[config.mk]
export PLATFORM = asap7
export DESIGN_NAME = dct_sequencer
export DESIGN_NICKNAME = d
export VERILOG_FILES = /design/src/rtl/dct_pkg.sv /design/src/rtl/dct_sequencer.sv
export SDC_FILE = /design/constraint.sdc
export NUM_CORES = 1
export LEC_CHECK = 0
export BUFFER_PORTS_ARGS = -buffer_cell BUFx4_ASAP7_75t_R
export CAP_MARGIN = 20
export CORE_MARGIN = 1
export CORE_UTILIZATION = 43
export CORNER = TC
export CTS_BUF_LIST = BUFx4_ASAP7_75t_R BUFx8_ASAP7_75t_R
export DETAILED_ROUTE_END_ITERATION = 8
export PLACE_DENSITY_LB_ADDON = 0.05
export SLEW_MARGIN = 20
export SYNTH_ARGS = -nofsm -noshare
export SYNTH_HDL_FRONTEND = slang
export SYNTH_SLANG_ARGS = --single-unit
[constraint.sdc]
# times in ps, capacitances in fF
create_clock -name clk -period 470 [get_ports clk]
set_clock_uncertainty 20 [all_clocks]
set_input_delay 0 -clock clk [delete_from_list [all_inputs] [get_ports clk]]
set_output_delay 0 -clock clk [all_outputs]
set_load 2 [all_outputs]
[src/rtl/dct_pkg.sv]
// Shared definitions for the DCT job sequencer: peripheral register map and FSM states.
package dct_pkg;

    localparam logic [7:0] ADDR_START = 8'd0;
    localparam logic [7:0] ADDR_DATA  = 8'd1;
    localparam logic [7:0] ADDR_SETQ  = 8'd2;

    typedef enum logic [2:0] {
        S_IDLE,
        S_SETQ,
        S_START,
        S_LD_RD,
        S_LD_WR,
        S_RS_RD,
        S_RS_WR,
        S_DONE
    } dct_state_t;

endpackage

[src/rtl/dct_sequencer.sv]
// Streams N samples from memory into the DCT peripheral and copies the N results back.
// Optional RS_RD stall watchdog enabled by defining DCT_SEQ_TIMEOUT_EN.
module dct_sequencer
    import dct_pkg::*;
#(
    parameter int MAX_SIZE       = 128,
    parameter int NBITS          = 16,
    parameter int AW             = 16,
    parameter int TIMEOUT_CYCLES = 1024
) (
    input  logic             clk,
    input  logic             reset,
    input  logic             start,
    input  logic [7:0]       size,
    input  logic [NBITS-1:0] qm,
    input  logic [AW-1:0]    src_base,
    input  logic [AW-1:0]    dst_base,
    output logic             busy,
    output logic             done,
    output logic             err,
    output logic [AW-1:0]    mem_addr,
    output logic             mem_read,
    output logic             mem_write,
    output logic [NBITS-1:0] mem_wdata,
    input  logic [NBITS-1:0] mem_rdata,
    output logic [7:0]       dct_address,
    output logic             dct_read,
    output logic             dct_write,
    output logic [NBITS-1:0] dct_writedata,
    input  logic [NBITS-1:0] dct_readdata,
    input  logic             dct_done
);

    dct_state_t       state;
    logic [7:0]       n_q;
    logic [7:0]       k;
    logic [AW-1:0]    src_q;
    logic [AW-1:0]    dst_q;
    logic [NBITS-1:0] wdata_q;
    logic             size_bad_c;
    logic             k_last_c;

`ifdef DCT_SEQ_TIMEOUT_EN
    localparam int unsigned TW = $clog2(TIMEOUT_CYCLES + 1);
    logic [TW-1:0] stall_cnt;
`endif

    assign size_bad_c = (size < 8'd2) || (int'(size) > MAX_SIZE);
    assign k_last_c   = (k == n_q - 8'd1);

    // Memory read data lands in LD_WR, so the sample is forwarded straight to the peripheral.
    assign dct_writedata = (state == S_LD_WR) ? mem_rdata : wdata_q;

    always_ff @(posedge clk) begin
        if (reset) begin
            state       <= S_IDLE;
            n_q         <= '0;
            k           <= '0;
            src_q       <= '0;
            dst_q       <= '0;
            wdata_q     <= '0;
            busy        <= 1'b0;
            done        <= 1'b0;
            err         <= 1'b0;
            mem_addr    <= '0;
            mem_read    <= 1'b0;
            mem_write   <= 1'b0;
            mem_wdata   <= '0;
            dct_address <= '0;
            dct_read    <= 1'b0;
            dct_write   <= 1'b0;
`ifdef DCT_SEQ_TIMEOUT_EN
            stall_cnt   <= '0;
`endif
        end else begin
            mem_read  <= 1'b0;
            mem_write <= 1'b0;
            dct_read  <= 1'b0;
            dct_write <= 1'b0;
            done      <= 1'b0;

            // Outputs are set on the edge entering the state they belong to.
            case (state)
                S_IDLE: begin
                    if (start) begin
                        n_q   <= size;
                        src_q <= src_base;
                        dst_q <= dst_base;
                        k     <= '0;
                        busy  <= 1'b1;
                        if (size_bad_c) begin
                            err   <= 1'b1;
                            done  <= 1'b1;
                            state <= S_DONE;
                        end else begin
                            err         <= 1'b0;
                            dct_write   <= 1'b1;
                            dct_address <= ADDR_SETQ;
                            wdata_q     <= qm;
                            state       <= S_SETQ;
                        end
                    end
                end
                S_SETQ: begin
                    dct_write   <= 1'b1;
                    dct_address <= ADDR_START;
                    wdata_q     <= NBITS'(n_q);
                    state       <= S_START;
                end
                S_START: begin
                    mem_read <= 1'b1;
                    mem_addr <= src_q + AW'(k);
                    state    <= S_LD_RD;
                end
                S_LD_RD: begin
                    dct_write   <= 1'b1;
                    dct_address <= ADDR_DATA;
                    state       <= S_LD_WR;
                end
                S_LD_WR: begin
                    if (k_last_c) begin
                        k           <= '0;
                        dct_read    <= 1'b1;
                        dct_address <= 8'd0;
                        state       <= S_RS_RD;
                    end else begin
                        k        <= k + 8'd1;
                        mem_read <= 1'b1;
                        mem_addr <= src_q + AW'(k + 8'd1);
                        state    <= S_LD_RD;
                    end
                end
                S_RS_RD: begin
                    if (dct_done) begin
                        mem_write <= 1'b1;
                        mem_addr  <= dst_q + AW'(k);
                        mem_wdata <= dct_readdata;
                        state     <= S_RS_WR;
`ifdef DCT_SEQ_TIMEOUT_EN
                        stall_cnt <= '0;
`endif
                    end else begin
`ifdef DCT_SEQ_TIMEOUT_EN
                        if (stall_cnt == TW'(TIMEOUT_CYCLES - 1)) begin
                            stall_cnt <= '0;
                            err       <= 1'b1;
                            done      <= 1'b1;
                            state     <= S_DONE;
                        end else begin
                            stall_cnt <= stall_cnt + TW'(1);
                            dct_read  <= 1'b1;
                        end
`else
                        dct_read <= 1'b1;
`endif
                    end
                end
                S_RS_WR: begin
                    if (k_last_c) begin
                        done  <= 1'b1;
                        state <= S_DONE;
                    end else begin
                        k           <= k + 8'd1;
                        dct_read    <= 1'b1;
                        dct_address <= k + 8'd1;
                        state       <= S_RS_RD;
                    end
                end
                S_DONE: begin
                    busy  <= 1'b0;
                    state <= S_IDLE;
                end
                default: begin
                    busy  <= 1'b0;
                    state <= S_IDLE;
                end
            endcase
        end
    end

endmodule

[asap7_excerpts/config.mk]
# Some lines of asap7/config.mk
# The design's config.mk overrides what is set with ?=.
export DONT_USE_CELLS          = *x1p*_ASAP7* *xp*_ASAP7*
export DONT_USE_CELLS          += SDF* ICG*
export MIN_ROUTING_LAYER       ?= M2
export MIN_CLK_ROUTING_LAYER   ?= M4
export MAX_ROUTING_LAYER       ?= M7
[asap7_excerpts/tech.lef]
# Some lines of asap7/lef/asap7_tech_1x_201209.lef
LAYER M1
  TYPE ROUTING ;
  DIRECTION VERTICAL ;
  PITCH 0.036 ;
  WIDTH 0.018 ;
END M1
LAYER M2
  TYPE ROUTING ;
  DIRECTION HORIZONTAL ;
  WIDTH 0.018 ;
  PITCH 0.045 0.036 ;
END M2
LAYER M3
  TYPE ROUTING ;
  DIRECTION VERTICAL ;
  PITCH 0.036 ;
  WIDTH 0.018 ;
END M3
LAYER M4
  TYPE ROUTING ;
  DIRECTION HORIZONTAL ;
  PITCH 0.048 ;
  WIDTH 0.024 ;
END M4
LAYER M5
  TYPE ROUTING ;
  DIRECTION VERTICAL ;
  PITCH 0.048 ;
  WIDTH 0.024 ;
END M5
LAYER M6
  TYPE ROUTING ;
  DIRECTION HORIZONTAL ;
  PITCH 0.064 ;
  WIDTH 0.032 ;
END M6
LAYER M7
  TYPE ROUTING ;
  DIRECTION VERTICAL ;
  PITCH 0.064 ;
  WIDTH 0.032 ;
  TYPE ROUTING ;
  DIRECTION VERTICAL ;
END M7
# Some lines of asap7/lef/asap7sc7p5t_28_R_1x_220121a.lef
SITE asap7sc7p5t
  CLASS CORE ;
  SIZE 0.054 BY 0.270 ;
END asap7sc7p5t
[asap7_excerpts/setRC.tcl]
# Some lines of asap7/setRC.tcl
# Resistance in kohm and capacitance in fF, per um of wire. Final timing uses extracted values instead.
set_layer_rc -layer M2 -resistance 4.62311E-02 -capacitance 1.84542E-01
set_layer_rc -layer M3 -resistance 3.63251E-02 -capacitance 1.53955E-01
set_layer_rc -layer M4 -resistance 2.03083E-02 -capacitance 1.89434E-01
set_layer_rc -layer M5 -resistance 1.93005E-02 -capacitance 1.71593E-01
set_layer_rc -layer M6 -resistance 1.18619E-02 -capacitance 1.76146E-01
set_layer_rc -layer M7 -resistance 1.25311E-02 -capacitance 1.47030E-01
set_wire_rc -signal -resistance 3.23151E-02 -capacitance 1.73323E-01
set_wire_rc -clock -resistance 5.13971E-02 -capacitance 1.44549E-01
[asap7_excerpts/cells.lib]
/* Parts of the Liberty data used for synthesis and timing (excerpt, values as in the source). It
   holds, for a selection of cell families, the type with the most instances after synthesis of run
   1. It also covers part of the worst setup path after synthesis of run 1. Some of that path's arcs
   have their delay table, with only the index points near the path's slews and loads. Where several
   tables fit an arc's edges, the slowest sets its delay; tables that set no delay on this path are
   left out. The other tables are samples, cut to their first index points. All files have the units
   and conditions of the first. Other cells, attributes and tables are omitted. */
/* asap7/lib/NLDM/asap7sc7p5t_AO_RVT_TT_nldm_211120.lib.gz */
library (asap7sc7p5t_AO_RVT_TT_nldm_211120) {
  delay_model : table_lookup;
  capacitive_load_unit (1,ff);
  leakage_power_unit : "1pW";
  time_unit : "1ps";
  voltage_unit : "1V";
  nom_temperature : 25;
  nom_voltage : 0.7;
  operating_conditions (PVT_0P7V_25C) {
    process : 1;
    temperature : 25;
    voltage : 0.7;
  }
  lu_table_template (delay_template_7x7_x1) {
    variable_1 : input_net_transition;
    variable_2 : total_output_net_capacitance;
  }
  cell (AO21x1_ASAP7_75t_R) {
    area : 0.08748;
    leakage_power () {
      value : 121.333;
    }
    pin (Y) {
      direction : output;
      function : "(A1 * A2) + (B)";
      max_capacitance : 46.08;
      timing () {
        related_pin : "A2";
        timing_sense : positive_unate;
        timing_type : combinational;
        cell_fall (delay_template_7x7_x1) {
          index_1 ("10, 20, 40");
          index_2 ("1.44, 2.88");
          values ( \
            "23.341, 28.467", \
            "26.3504, 31.5679", \
            "31.4172, 36.8163" \
          );
        }
      }
    }
    pin (A1) {
      direction : input;
      capacitance : 0.556025;
    }
    pin (A2) {
      direction : input;
      capacitance : 0.57002;
    }
    pin (B) {
      direction : input;
      capacitance : 0.570737;
    }
  }
}
/* asap7/lib/NLDM/asap7sc7p5t_INVBUF_RVT_TT_nldm_220122.lib.gz */
library (asap7sc7p5t_INVBUF_RVT_TT_nldm_211120) {
  lu_table_template (delay_template_7x7_x1) {
    variable_1 : input_net_transition;
    variable_2 : total_output_net_capacitance;
  }
  cell (BUFx2_ASAP7_75t_R) {
    area : 0.0729;
    pin (Y) {
      direction : output;
      function : "A";
      max_capacitance : 92.16;
      timing () {
        related_pin : "A";
        timing_sense : positive_unate;
        timing_type : combinational;
        cell_fall (delay_template_7x7_x1) {
          index_1 ("5, 10, 20, 40, 80");
          index_2 ("2.88, 5.76, 11.52, 23.04");
          values ( \
            "21.5177, 26.7805, 36.4587, 55.2937", \
            "23.2247, 28.4881, 38.1668, 57.0363", \
            "26.8191, 32.0155, 41.7962, 60.6564", \
            "33.4216, 38.7057, 48.4234, 67.1997", \
            "42.5447, 48.1008, 57.9234, 76.8625" \
          );
        }
      }
    }
    pin (A) {
      direction : input;
      capacitance : 0.534279;
    }
  }
  cell (INVx1_ASAP7_75t_R) {
    area : 0.04374;
    leakage_power () {
      value : 51.1588;
    }
    pin (Y) {
      direction : output;
      function : "!A";
      max_capacitance : 46.08;
    }
    pin (A) {
      direction : input;
      capacitance : 0.619928;
    }
  }
}
/* asap7/lib/NLDM/asap7sc7p5t_OA_RVT_TT_nldm_211120.lib.gz */
library (asap7sc7p5t_OA_RVT_TT_nldm_211120) {
  lu_table_template (delay_template_7x7_x1) {
    variable_1 : input_net_transition;
    variable_2 : total_output_net_capacitance;
  }
  cell (OA211x2_ASAP7_75t_R) {
    area : 0.11664;
    leakage_power () {
      value : 158.446;
    }
    pin (Y) {
      direction : output;
      function : "(A1 * B * C) + (A2 * B * C)";
      max_capacitance : 92.16;
    }
    pin (A1) {
      direction : input;
      capacitance : 0.488092;
    }
    pin (A2) {
      direction : input;
      capacitance : 0.516908;
    }
    pin (B) {
      direction : input;
      capacitance : 0.393812;
    }
    pin (C) {
      direction : input;
      capacitance : 0.404454;
    }
  }
  cell (OA31x2_ASAP7_75t_R) {
    area : 0.2187;
    pin (Y) {
      direction : output;
      function : "(A1 * B1) + (A2 * B1) + (A3 * B1)";
      max_capacitance : 92.16;
      timing () {
        related_pin : "A2";
        timing_sense : positive_unate;
        timing_type : combinational;
        cell_fall (delay_template_7x7_x1) {
          index_1 ("10, 20");
          index_2 ("1.44, 2.88, 5.76");
          values ( \
            "25.143, 28.68, 34.4989", \
            "27.5846, 31.1155, 36.9496" \
          );
        }
      }
    }
    pin (A1) {
      direction : input;
      capacitance : 0.881756;
    }
    pin (A2) {
      direction : input;
      capacitance : 0.886317;
    }
    pin (A3) {
      direction : input;
      capacitance : 1.06364;
    }
    pin (B1) {
      direction : input;
      capacitance : 0.5018;
    }
  }
}
/* asap7/lib/NLDM/asap7sc7p5t_SEQ_RVT_TT_nldm_220123.lib */
library (asap7sc7p5t_SEQ_RVT_TT_nldm_220123) {
  lu_table_template (delay_template_7x7) {
    variable_1 : input_net_transition;
    variable_2 : total_output_net_capacitance;
  }
  power_lut_template (passive_power_template_7x1) {
    variable_1 : input_transition_time;
  }
  cell (DFFHQNx1_ASAP7_75t_R) {
    area : 0.2916;
    leakage_power () {
      value : 229.737;
    }
    pin (QN) {
      direction : output;
      function : "IQN";
      max_capacitance : 46.08;
      timing () {
        related_pin : "CLK";
        timing_sense : non_unate;
        timing_type : rising_edge;
        cell_fall (delay_template_7x7) {
          index_1 ("5, 10");
          index_2 ("0.72, 1.44, 2.88");
          values ( \
            "45.3965, 50.6291, 58.9449", \
            "47.1353, 52.3665, 60.6831" \
          );
        }
      }
    }
    pin (CLK) {
      direction : input;
      capacitance : 0.474736;
      internal_power () {
        when : "(!D * !QN)";
        fall_power (passive_power_template_7x1) {
          index_1 ("5, 10");
          values ( \
            "0.573837, 0.570405" \
          );
        }
      }
    }
    pin (D) {
      direction : input;
      capacitance : 0.558822;
    }
    ff (IQN,IQNN) {
      clocked_on : "CLK";
      next_state : "!D";
    }
  }
}
/* asap7/lib/NLDM/asap7sc7p5t_SIMPLE_RVT_TT_nldm_211120.lib.gz */
library (asap7sc7p5t_SIMPLE_RVT_TT_nldm_211120) {
  lu_table_template (delay_template_7x7_x1) {
    variable_1 : input_net_transition;
    variable_2 : total_output_net_capacitance;
  }
  cell (FAx1_ASAP7_75t_R) {
    area : 0.20412;
    pin (CON) {
      direction : output;
      function : "(!A * !B) + (!A * !CI) + (!B * !CI)";
      max_capacitance : 46.08;
      timing () {
        related_pin : "CI";
        timing_sense : negative_unate;
        timing_type : combinational;
        when : "(A * !B)";
        cell_fall (delay_template_7x7_x1) {
          index_1 ("10, 20, 40");
          index_2 ("1.44, 2.88");
          values ( \
            "20.0678, 28.4641", \
            "23.1991, 31.6901", \
            "29.6789, 38.1638" \
          );
        }
      }
    }
    pin (SN) {
      direction : output;
      function : "(A * B * !CI) + (A * !B * CI) + (!A * B * CI) + (!A * !B * !CI)";
      max_capacitance : 46.08;
    }
    pin (A) {
      direction : input;
      capacitance : 1.82696;
    }
    pin (B) {
      direction : input;
      capacitance : 1.99671;
    }
    pin (CI) {
      direction : input;
      capacitance : 1.49446;
    }
  }
  cell (NAND2x1_ASAP7_75t_R) {
    area : 0.08748;
    leakage_power () {
      value : 91.2355;
    }
    pin (Y) {
      direction : output;
      function : "(!A) + (!B)";
      max_capacitance : 46.08;
    }
    pin (A) {
      direction : input;
      capacitance : 0.990183;
    }
    pin (B) {
      direction : input;
      capacitance : 0.990331;
    }
  }
  cell (OR4x1_ASAP7_75t_R) {
    area : 0.10206;
    pin (Y) {
      direction : output;
      function : "(A) + (B) + (C) + (D)";
      max_capacitance : 46.08;
      timing () {
        related_pin : "C";
        timing_sense : positive_unate;
        timing_type : combinational;
        cell_fall (delay_template_7x7_x1) {
          index_1 ("40, 80");
          index_2 ("0.72, 1.44");
          values ( \
            "42.902, 46.9748", \
            "48.9047, 53.1594" \
          );
        }
      }
    }
    pin (A) {
      direction : input;
      capacitance : 0.596175;
    }
    pin (B) {
      direction : input;
      capacitance : 0.551855;
    }
    pin (C) {
      direction : input;
      capacitance : 0.547777;
    }
    pin (D) {
      direction : input;
      capacitance : 0.567232;
    }
  }
}
# Yosys cells after proc, flatten, opt, wreduce, memory -nomap -nowiden

Cells that the tools add are included.

$add $sub $neg: 6
Order comparisons: 2
Equality and inequality tests: 14
Muxes and demuxes: 35
Bitwise logic cells: 1
Reductions and logical operators: 17

Operators by type and width:

| cell                  | count |
|---|---|
| $mux W16              | 5 |
| $mux W8               | 6 |
| $pmux W16 S3          | 1 |
| $pmux W8 S5           | 1 |
| $add A16 B8 Y16       | 2 |
| $pmux W16 S2          | 1 |
| $pmux W3 S8           | 1 |
| $pmux W8 S3           | 1 |
| $add A16 B9 Y16       | 1 |
| $eq A3 B3 Y1 const B  | 4 |
| $mux W3               | 4 |
| $ne A2 B2 Y1 const B  | 6 |
| $add A8 B1 Y9 const B | 1 |
| $mux W1               | 9 |
| $reduce_and A3 Y1     | 3 |
| $add A8 B1 Y8 const B | 1 |
| $eq A8 B8 Y1          | 1 |
| $gt A8 B8 Y1 const B  | 1 |
| $lt A8 B2 Y1 const B  | 1 |
| $pmux W1 S2           | 4 |
| $reduce_and A2 Y1     | 4 |
| $sub A8 B1 Y8 const B | 1 |
| $eq A3 B2 Y1 const B  | 2 |
| $reduce_bool A3 Y1    | 2 |
| 10 further kinds      | 12 |

Bits in registers: 114
Input bits: 92
Output and inout bits: 63
Word-level logic and storage cells: 91

# Depth between registers and ports, before layout

Gate-level depths: netlist of run 1.

Word-level depth: 5
Mapped depth: 14
Gate-level depth less buffers: 12

# Worst setup path after synthesis of run 1

OpenSTA, ideal clock, no wires.

Path type: flip-flop to flip-flop
From: register state[0]
To: register mem_addr[8]
Library setup time: 20.2 ps
Arrival: 473.3 ps
Required time: 429.8 ps
Setup slack: -43.5 ps
Cell stages (with the launch flop): 15
Buffers on the path: 3
Period minus slack after synthesis: 513.5 ps
Path through: DFFHQNx1 > BUFx2 > OR3x1 > BUFx2 > BUFx2 > AOI21x1 > FAx1 > OR4x1 > OA211x2 > OA31x2 > AO21x1 > AO21x1 > XOR2x2 > AO21x1 > OA211x2

Longest elaborated chain between the ends: 3
Elaborated cells between the ends (all ways): 8
Those cells by class: eq/ne (5); mux (1); reduce/logical (2)

Ends and longest elaborated chain:

| item                                                                | RTL line             | source |
|---|---|---|
| start, declared                                                     | dct_sequencer.sv:34  | `dct_state_t state;` |
| start signal, assigned                                              | dct_sequencer.sv:56  | `state <= S_IDLE;` |
| start signal, assigned                                              | dct_sequencer.sv:94  | `state <= S_DONE;` |
| start signal, assigned                                              | dct_sequencer.sv:100 | `state <= S_SETQ;` |
| $eq A3 B3 Y1 or $eq A3 B2 Y1 (tied branches)                        | dct_sequencer.sv:83  | `case (state)` |
| $ne A2 B2 Y1 (no source line) or $reduce_bool A3 Y1 (tied branches) | -                    |  |
| $reduce_and A3 Y1 (no source line)                                  | -                    |  |
| end signal, assigned                                                | dct_sequencer.sv:112 | `mem_addr <= src_q + AW'(k);` |
| end signal, assigned                                                | dct_sequencer.sv:129 | `mem_addr <= src_q + AW'(k + 8'd1);` |
| end signal, assigned                                                | dct_sequencer.sv:136 | `mem_addr <= dst_q + AW'(k);` |
| end, declared                                                       | dct_sequencer.sv:21  | `output logic [AW-1:0] mem_addr,` |

Parallel ways exist; a longest one is shown, timed or not.
A chain may end at the register's enable or synchronous reset.

# Worst setup path in the final report of run 1

Same ends and word-level chain as after synthesis.

# Cells and area after synthesis of run 1, for the excerpt's cell types

Instances and area:

| cell             | count | area (um2) |
|---|---|---|
| DFFHQNx1         | 114   | 33.242 |
| NAND2x1          | 86    | 7.523 |
| INVx1            | 86    | 3.762 |
| OA211x2          | 83    | 9.681 |
| AO21x1           | 69    | 6.036 |
| BUFx2            | 59    | 4.301 |
| OR4x1            | 14    | 1.429 |
| FAx1             | 3     | 0.612 |
| OA31x2           | 1     | 0.219 |
| other types (34) | 320   | 37.164 |
| all cells        | 835   | 103.970 |

# Slew, load and delay along the worst setup path after synthesis of run 1

OpenSTA, ideal clock, no wires.

Path type: flip-flop to flip-flop
Clock arrival at the launching flip-flop: 0.0 ps

Arc by arc:

| cell     | arc     | edges      | input transition (ps) | fanout | output load (fF) | arc delay (ps) | arrival at the output (ps) |
|---|---|---|---|---|---|---|---|
| DFFHQNx1 | CLK->QN | rise->fall | 0.0                   | 4      | 2.69             | 56.1           | 56.1 |
| BUFx2    | A->Y    | fall->fall | 33.6                  | 10     | 6.73             | 38.2           | 94.3 |
| OR3x1    | B->Y    | fall->fall | 27.2                  | 1      | 0.53             | 31.7           | 126.0 |
| BUFx2    | A->Y    | fall->fall | 11.0                  | 8      | 5.87             | 29.0           | 155.0 |
| BUFx2    | A->Y    | fall->fall | 24.0                  | 10     | 7.02             | 35.5           | 190.5 |
| AOI21x1  | A1->Y   | fall->rise | 27.9                  | 1      | 1.49             | 18.2           | 208.6 |
| FAx1     | CI->CON | rise->fall | 22.0                  | 4      | 2.30             | 28.9           | 237.6 |
| OR4x1    | C->Y    | fall->fall | 44.0                  | 1      | 0.39             | 41.6           | 279.2 |
| OA211x2  | B->Y    | fall->fall | 12.0                  | 1      | 0.89             | 35.9           | 315.1 |
| OA31x2   | A2->Y   | fall->fall | 13.7                  | 3      | 2.73             | 29.2           | 344.3 |
| AO21x1   | A1->Y   | fall->fall | 17.8                  | 2      | 1.53             | 27.1           | 371.4 |
| AO21x1   | A2->Y   | fall->fall | 15.2                  | 2      | 1.87             | 26.5           | 397.9 |
| XOR2x2   | A->Y    | fall->rise | 17.4                  | 1      | 0.57             | 33.9           | 431.8 |
| AO21x1   | A2->Y   | rise->rise | 9.2                   | 1      | 0.52             | 17.2           | 448.9 |
| OA211x2  | A2->Y   | rise->rise | 9.9                   | 1      | 0.56             | 24.4           | 473.3 |

Arrival: 473.3 ps
Required time: 429.8 ps
Setup slack: -43.5 ps

==> impl_metrics.env, run 1 <==
export IMPL_slew_headroom_pct=46.7
export IMPL_swShare_pct=34.2
export IMPL_syn_nets=930
export IMPL_pwr_share_comb_pct=39.7
export IMPL_overflow=0
export IMPL_hold_slack_ps=4.74
export IMPL_drive_above_1_share_pct=56.2
export IMPL_wl_m3_um=1400
export IMPL_intPower_mw=0.735
export IMPL_synth_avg_cell_area_um2=0.125
export IMPL_clk_path_buf_depth=2
export IMPL_p_per_area_nw_per_um2=7600
export IMPL_yosysTopAreaCellShare_pct=32.0
export IMPL_async_flop_share_pct=0
export IMPL_final_common_cell="BUFx2"
export IMPL_rows=57
export IMPL_routedWlPerCell_um=1.96
export IMPL_setup_viol=0
export IMPL_io_buffers=154
export IMPL_fp_dieArea_um2=308
export IMPL_synth_seq_area_share_pct=32.0
export IMPL_synth_ff_type="DFFHQNx1"
export IMPL_grt_usage_pct=10.4
export IMPL_dp_hpwl_um=1850
export IMPL_cts_max_level=4
export IMPL_post_route_min_period_ps=462
export IMPL_critPathRequiredTime_ps=514
export IMPL_cpMaxStageDelayCell="DFFHQNx1"
export IMPL_synth_area_leader_cell="DFFHQNx1"
export IMPL_cp_cell_sequence="OR2x2 -> OR3x1 -> NAND2x1 -> FAx1 -> OR4x1 -> OA211x2 -> OA31x2 -> AO21x1 -> AO21x1 -> XOR2x2 -> AO21x1 -> OA211x2"
export IMPL_crit_top_cell="AO21x1"
export IMPL_clock_sinks=114
export IMPL_cts_buffers=17
export IMPL_worstSetupEndpointType="register"
export IMPL_route_m4_wl_um=216
export IMPL_ys_ff_latch=114
export IMPL_power_frac_seq_pct=35.5
export IMPL_tritoncts="built"
export IMPL_final_cells=1396
export IMPL_setup_tns_ps=0
export IMPL_ff_latch_area_um2=33.2
export IMPL_gp_congestion=0.566
export IMPL_synth_cells=835
export IMPL_grt_max_degree=71
export IMPL_finalCritPeriodShare_pct=98.2
export IMPL_hold_path_class="in2reg"
export IMPL_cp_max_fo=5
export IMPL_initial_core_util_pct=43.6
export IMPL_irDropWorstVdd_uv=2730
export IMPL_drv_cap=0
export IMPL_setup_ws_ps=8.29
export IMPL_vias=9296
export IMPL_drt_pass1_iter_count=4
export IMPL_dp_cells=1068
export IMPL_multi_input_area_um2=61.5
export IMPL_grt_setup_unrepaired="true"
export IMPL_vias_per_cell=6.66
export IMPL_num_io_pins=155
export IMPL_crit_type="reg2reg"
export IMPL_diodes=0
export IMPL_synth_cell_types=43
export IMPL_run_status="complete, no violations"
export IMPL_area_growth_synth_to_final_pct=41.2
export IMPL_coreArea_um2=239
export IMPL_cp_arrival_ps=505
export IMPL_synth_warnings=1
export IMPL_clk_pin_slew_ps=16
export IMPL_drv_slew=0
export IMPL_drc=0
export IMPL_p_leak_nw=146
export IMPL_drt_iter0_markers=134
export IMPL_placed_cell_area_um2=120
export IMPL_slowest_delay_ps=67
export IMPL_cts_root_buffer_cell="BUFx4"
export IMPL_dp_slack_ps=10.3
export IMPL_startpoint_type="register"
export IMPL_synth_area_um2=104
export IMPL_switchingPower_mw=0.381
export IMPL_clock_latency_ps=78
export IMPL_num_nets_final=1364
export IMPL_synthTopCellsByArea="DFFHQNx1, OA211x2, NAND2x1"
export IMPL_layout_common_cells="BUFx2, BUFx4, DFFHQNx1"
export IMPL_finalHoldViolCount=0
export IMPL_fin_util_pct=61.6
export IMPL_ant_nets=0
export IMPL_finalWirelength_um=2730
export IMPL_tightestPinTransition_ps=171
export IMPL_fp_dieH_um=17.5
export IMPL_grt_pass1_vias=8635
export IMPL_die_w_um=17.5
export IMPL_wl_m2_um=1050
export IMPL_total_power_mw=1.12
export IMPL_clock_power_share_pct=24.9
export IMPL_design_area_um2=147
export IMPL_max_freq_ghz=2.17
export IMPL_grt_pass1_wl_um=4180
export IMPL_fill_cells=1270
-- synth_stat cells (all sizes together) (18+ instances only) --
| master | instances |
|---|---|
| BUF | 66 |
| OA21 | 18 |
| AND2 | 19 |
| OR3 | 34 |
| DFFHQN | 114 |
| AOI21 | 36 |
| INV | 88 |
| AO21 | 69 |
| AND3 | 22 |
| NOR2 | 41 |
| NAND2 | 86 |
| OR2 | 25 |
| OA211 | 83 |
| XNOR2 | 29 |
-- power by group through the flow --
stage | registers (mW) | logic, mW | clock network [mW]
5_1_grt | 0.398 | 0.464 | 0.290
4_1_cts | 0.396 | 0.431 | 0.279
3_5_place_dp | 0.406 | 0.387 | 0
6_report | 0.396 | 0.443 | 0.278
3_3_place_gp | 0.406 | 0.385 | 0
2_1_floorplan | 0.396 | 0.312 | 0
-- area by class of cell --
class | instances | area share [%]
Sequential cell | 114 | 22.6
Tap cell | 114 | 2.26
Inverter | 88 | 2.65
Clock inverter | 14 | 1.02
Clock buffer | 18 | 2.10
Timing Repair Buffer | 481 | 27.4
Multi-Input combinational cell | 567 | 41.9
-- flip-flops by register name, summed over array words and instances, names as in the netlist --
name and cells:
src_q 16, dct_read 1, k 8, done 1, mem_read 1, mem_wdata 16, mem_write 1, state 3
wdata_q 16, busy 1, err 1, dct_address 8, n_q 8, dct_write 1, dst_q 16, mem_addr 16
-- critical path, delay by kind of cell, from the launching register on --
family,cells,cell delay [ps]
adder cells (fa/ha/maj),1,31
flip-flops,1,67
AO/OA/AOI/OAI,6,167
AND/OR/NAND/NOR,4,127
XOR/XNOR,1,35
-- kinds of logic after synthesis --
| group | synth area share [%] |
|---|---|
| simple gates | 23.1 |
| compound gates | 27.9 |
| buf+inv | 8.96 |
| flops | 32.0 |
| xor+xnor | 6.82 |
| fa+ha+maj | 1.22 |
-- worst paths after layout --
path	from	to	slack [ps]	cells after the start
max	state[0]	mem_addr[8]	8	12
min	size[0]	done	5	7
max reg2reg	state[0]	mem_addr[8]	8	12
min reg2reg	wdata_q[7]	wdata_q[7]	34	1
-- layer usage --
| metal | vias up | track usage (%) | part of all wire [%] |
|---|---|---|---|
| M5 | 0 | 2.23 | 2.3 |
| M7 | - | 0 | 0 |
| M3 | 443 | 22.2 | 51 |
| M6 | 0 | 0 | 0 |
| M4 | 79 | 2.58 | 7.9 |
| M1 | 3747 | - | - |
| M2 | 5027 | 23.5 | 39 |
-- what timing repair did --
action / 4_1_cts / 5_1_grt
setup buffers: 0 / 3
resized for setup: 0 / 3
hold endpoints to repair: 103 / 61
endpoints found under the setup margin: 0 / 19
hold buffers: 221 / 72
Power figures use the tool's default switching activity.
==> run 2, diff against run 1 <==
clock period = 400 ps   (was 470 ps; I/O delays follow)
==> run 2 against run 1 <==
Effect of this change: the run now ends with negative setup slack unresolved; global-route usage increased by 0.087 points; die area unchanged; combinational power increased by 29%; core utilization increased by 2.8 points.
==> impl_metrics.env, run 2 (synthesis gave the netlist of run 1 again) <==
export IMPL_swShare_pct=34.0
export IMPL_setup_tns_ps=-372
export IMPL_fp_dieH_um=17.5
export IMPL_post_route_min_period_ps=458
export IMPL_drv_cap=0
export IMPL_power_frac_seq_pct=34.3
export IMPL_grt_max_degree=71
export IMPL_num_nets_final=1424
export IMPL_clock_latency_ps=79
export IMPL_max_freq_ghz=2.18
export IMPL_area_growth_synth_to_final_pct=47.6
export IMPL_crit_family="compound AO/OA/AOI/OAI gates"
export IMPL_ant_nets=0
export IMPL_vias=9548
export IMPL_worstSetupEndpointType="register"
export IMPL_critPathRequiredTime_ps=444
export IMPL_clk_path_buf_depth=2
export IMPL_design_area_um2=153
export IMPL_cts_max_level=4
export IMPL_startpoint_type="register"
export IMPL_violations="negative setup slack"
export IMPL_num_io_pins=155
export IMPL_final_common_cell="BUFx2"
export IMPL_vias_per_cell=6.56
export IMPL_finalWirelength_um=2760
export IMPL_slowest_delay_ps=64
export IMPL_crit_type="reg2reg"
export IMPL_fp_dieArea_um2=308
export IMPL_coreArea_um2=239
export IMPL_initial_core_util_pct=43.6
export IMPL_grt_setup_unrepaired="true"
export IMPL_gp_congestion=0.574
export IMPL_diodes=0
export IMPL_rows=57
export IMPL_critPathBufInv=0
export IMPL_tritoncts="built"
export IMPL_setup_ws_ps=-58.3
export IMPL_p_leak_nw=160
export IMPL_drc=0
export IMPL_drt_iter0_markers=230
export IMPL_cp_max_fo=4
export IMPL_clock_power_share_pct=23.5
export IMPL_drv_slew=0
export IMPL_layout_common_cells="BUFx2, BUFx4, DFFHQNx1"
export IMPL_setup_viol=13
export IMPL_io_buffers=154
export IMPL_tightestPinTransition_ps=214
export IMPL_die_w_um=17.5
export IMPL_total_power_mw=1.35
export IMPL_grt_pass1_wl_um=4210
export IMPL_pwr_share_comb_pct=42.3
export IMPL_placed_cell_area_um2=125
export IMPL_fill_cells=1275
export IMPL_slew_headroom_pct=33.3
export IMPL_hold_path_class="in2reg"
export IMPL_dp_hpwl_um=1890
export IMPL_irDropWorstVdd_uv=3080
export IMPL_clock_sinks=114
export IMPL_cpMaxStageDelayCell="DFFHQNx1"
export IMPL_switchingPower_mw=0.460
export IMPL_grt_usage_pct=10.5
export IMPL_overflow=0
export IMPL_drt_pass1_iter_count=4
export IMPL_cts_buffers=17
export IMPL_grt_pass1_vias=8768
export IMPL_fin_util_pct=64.3
export IMPL_finalHoldViolCount=0
export IMPL_routedWlPerCell_um=1.89
export IMPL_clk_pin_slew_ps=17
export IMPL_crit_top_cell="AO21x1"
export IMPL_intPower_mw=0.894
export IMPL_drive_above_1_share_pct=59.1
export IMPL_cp_arrival_ps=503
export IMPL_cp_cell_sequence="OR2x2 -> OR3x1 -> NAND2x1 -> FAx1 -> OR4x1 -> OA211x2 -> OA31x2 -> AO21x1 -> AO21x1 -> XOR2x2 -> AO21x1 -> OA211x2"
export IMPL_hold_slack_ps=3.67
export IMPL_run_status="finished with violations"
export IMPL_p_per_area_nw_per_um2=8830
export IMPL_cts_root_buffer_cell="BUFx4"
export IMPL_finalCritPeriodShare_pct=115
run 2: cell count changes in the layout (fill, tap and decap cells not counted), moves of 3 or more:
cell,previous run,this run
INVx2,5,8
INVx4,5,1
DFFHQNx1,114,111
INVx5,2,7
BUFx6f,3,12
BUFx3,30,69
BUFx2,293,300
DFFHQNx2,0,3
run 2: cell type report:
cell class	count	area [um2]	area share [%]
clock inverter	15	1.55	1.01
timing repair buffer	541	46.4	30.3
clock buffer	17	2.90	1.89
tap	114	3.32	2.17
multi-input combinational	567	62.0	40.4
sequential	114	33.3	21.7
inverter	88	3.91	2.55
run 2: stage by stage:
stage               instances  setup WS, ps
floorplan                 835         -89.7
global placement         1109         -48.1
detailed placement       1109         -56.8
CTS                      1374         -55.8
global route             1456         -67.5
finish                   1456         -58.3
run 2: repair_timing:
item	CTS	global route
setup endpoints to repair	28	36
gates resized for setup	10	22
pin swaps	6	28
cloned	1	1
hold buffers	230	70
setup buffers	3	11
hold endpoints to repair	103	60
run 2: worst paths after layout:
path,start,endpoint,slack (ps),depth (start not counted)
worst min-delay path,dct_done,mem_write,4,5
worst max-delay path,state[0],mem_addr[8],-58,12
worst min register to register,mem_addr[13],mem_addr[13],39,1
worst max register to register,state[0],mem_addr[8],-58,12
run 2: worst reg2reg max path, stage by stage, from the launching register on:
cell and delay, ps:
DFFHQNx1 64, OR2x2 33, OR3x1 33, NAND2x1 20
FAx1 32, OR4x1 41, OA211x2 37, OA31x2 32
AO21x1 28, AO21x1 27, XOR2x2 35, AO21x1 17
OA211x2 25
run 2: power by group through the flow:
stage	Clock, mW	Sequential, mW	Combinational (mW)
after floorplan	0	0.465	0.368
after global placement	0	0.475	0.480
after detailed placement	0	0.475	0.483
after CTS	0.321	0.464	0.545
after global routing	0.332	0.467	0.598
final	0.318	0.464	0.573
run 2: layer usage:
metal	wire (um)	global-route usage [%]
M7	0	0
M4	215	2.72
M5	84	2.76
M6	0	0
M2	1090	24.0
M3	1370	21.7
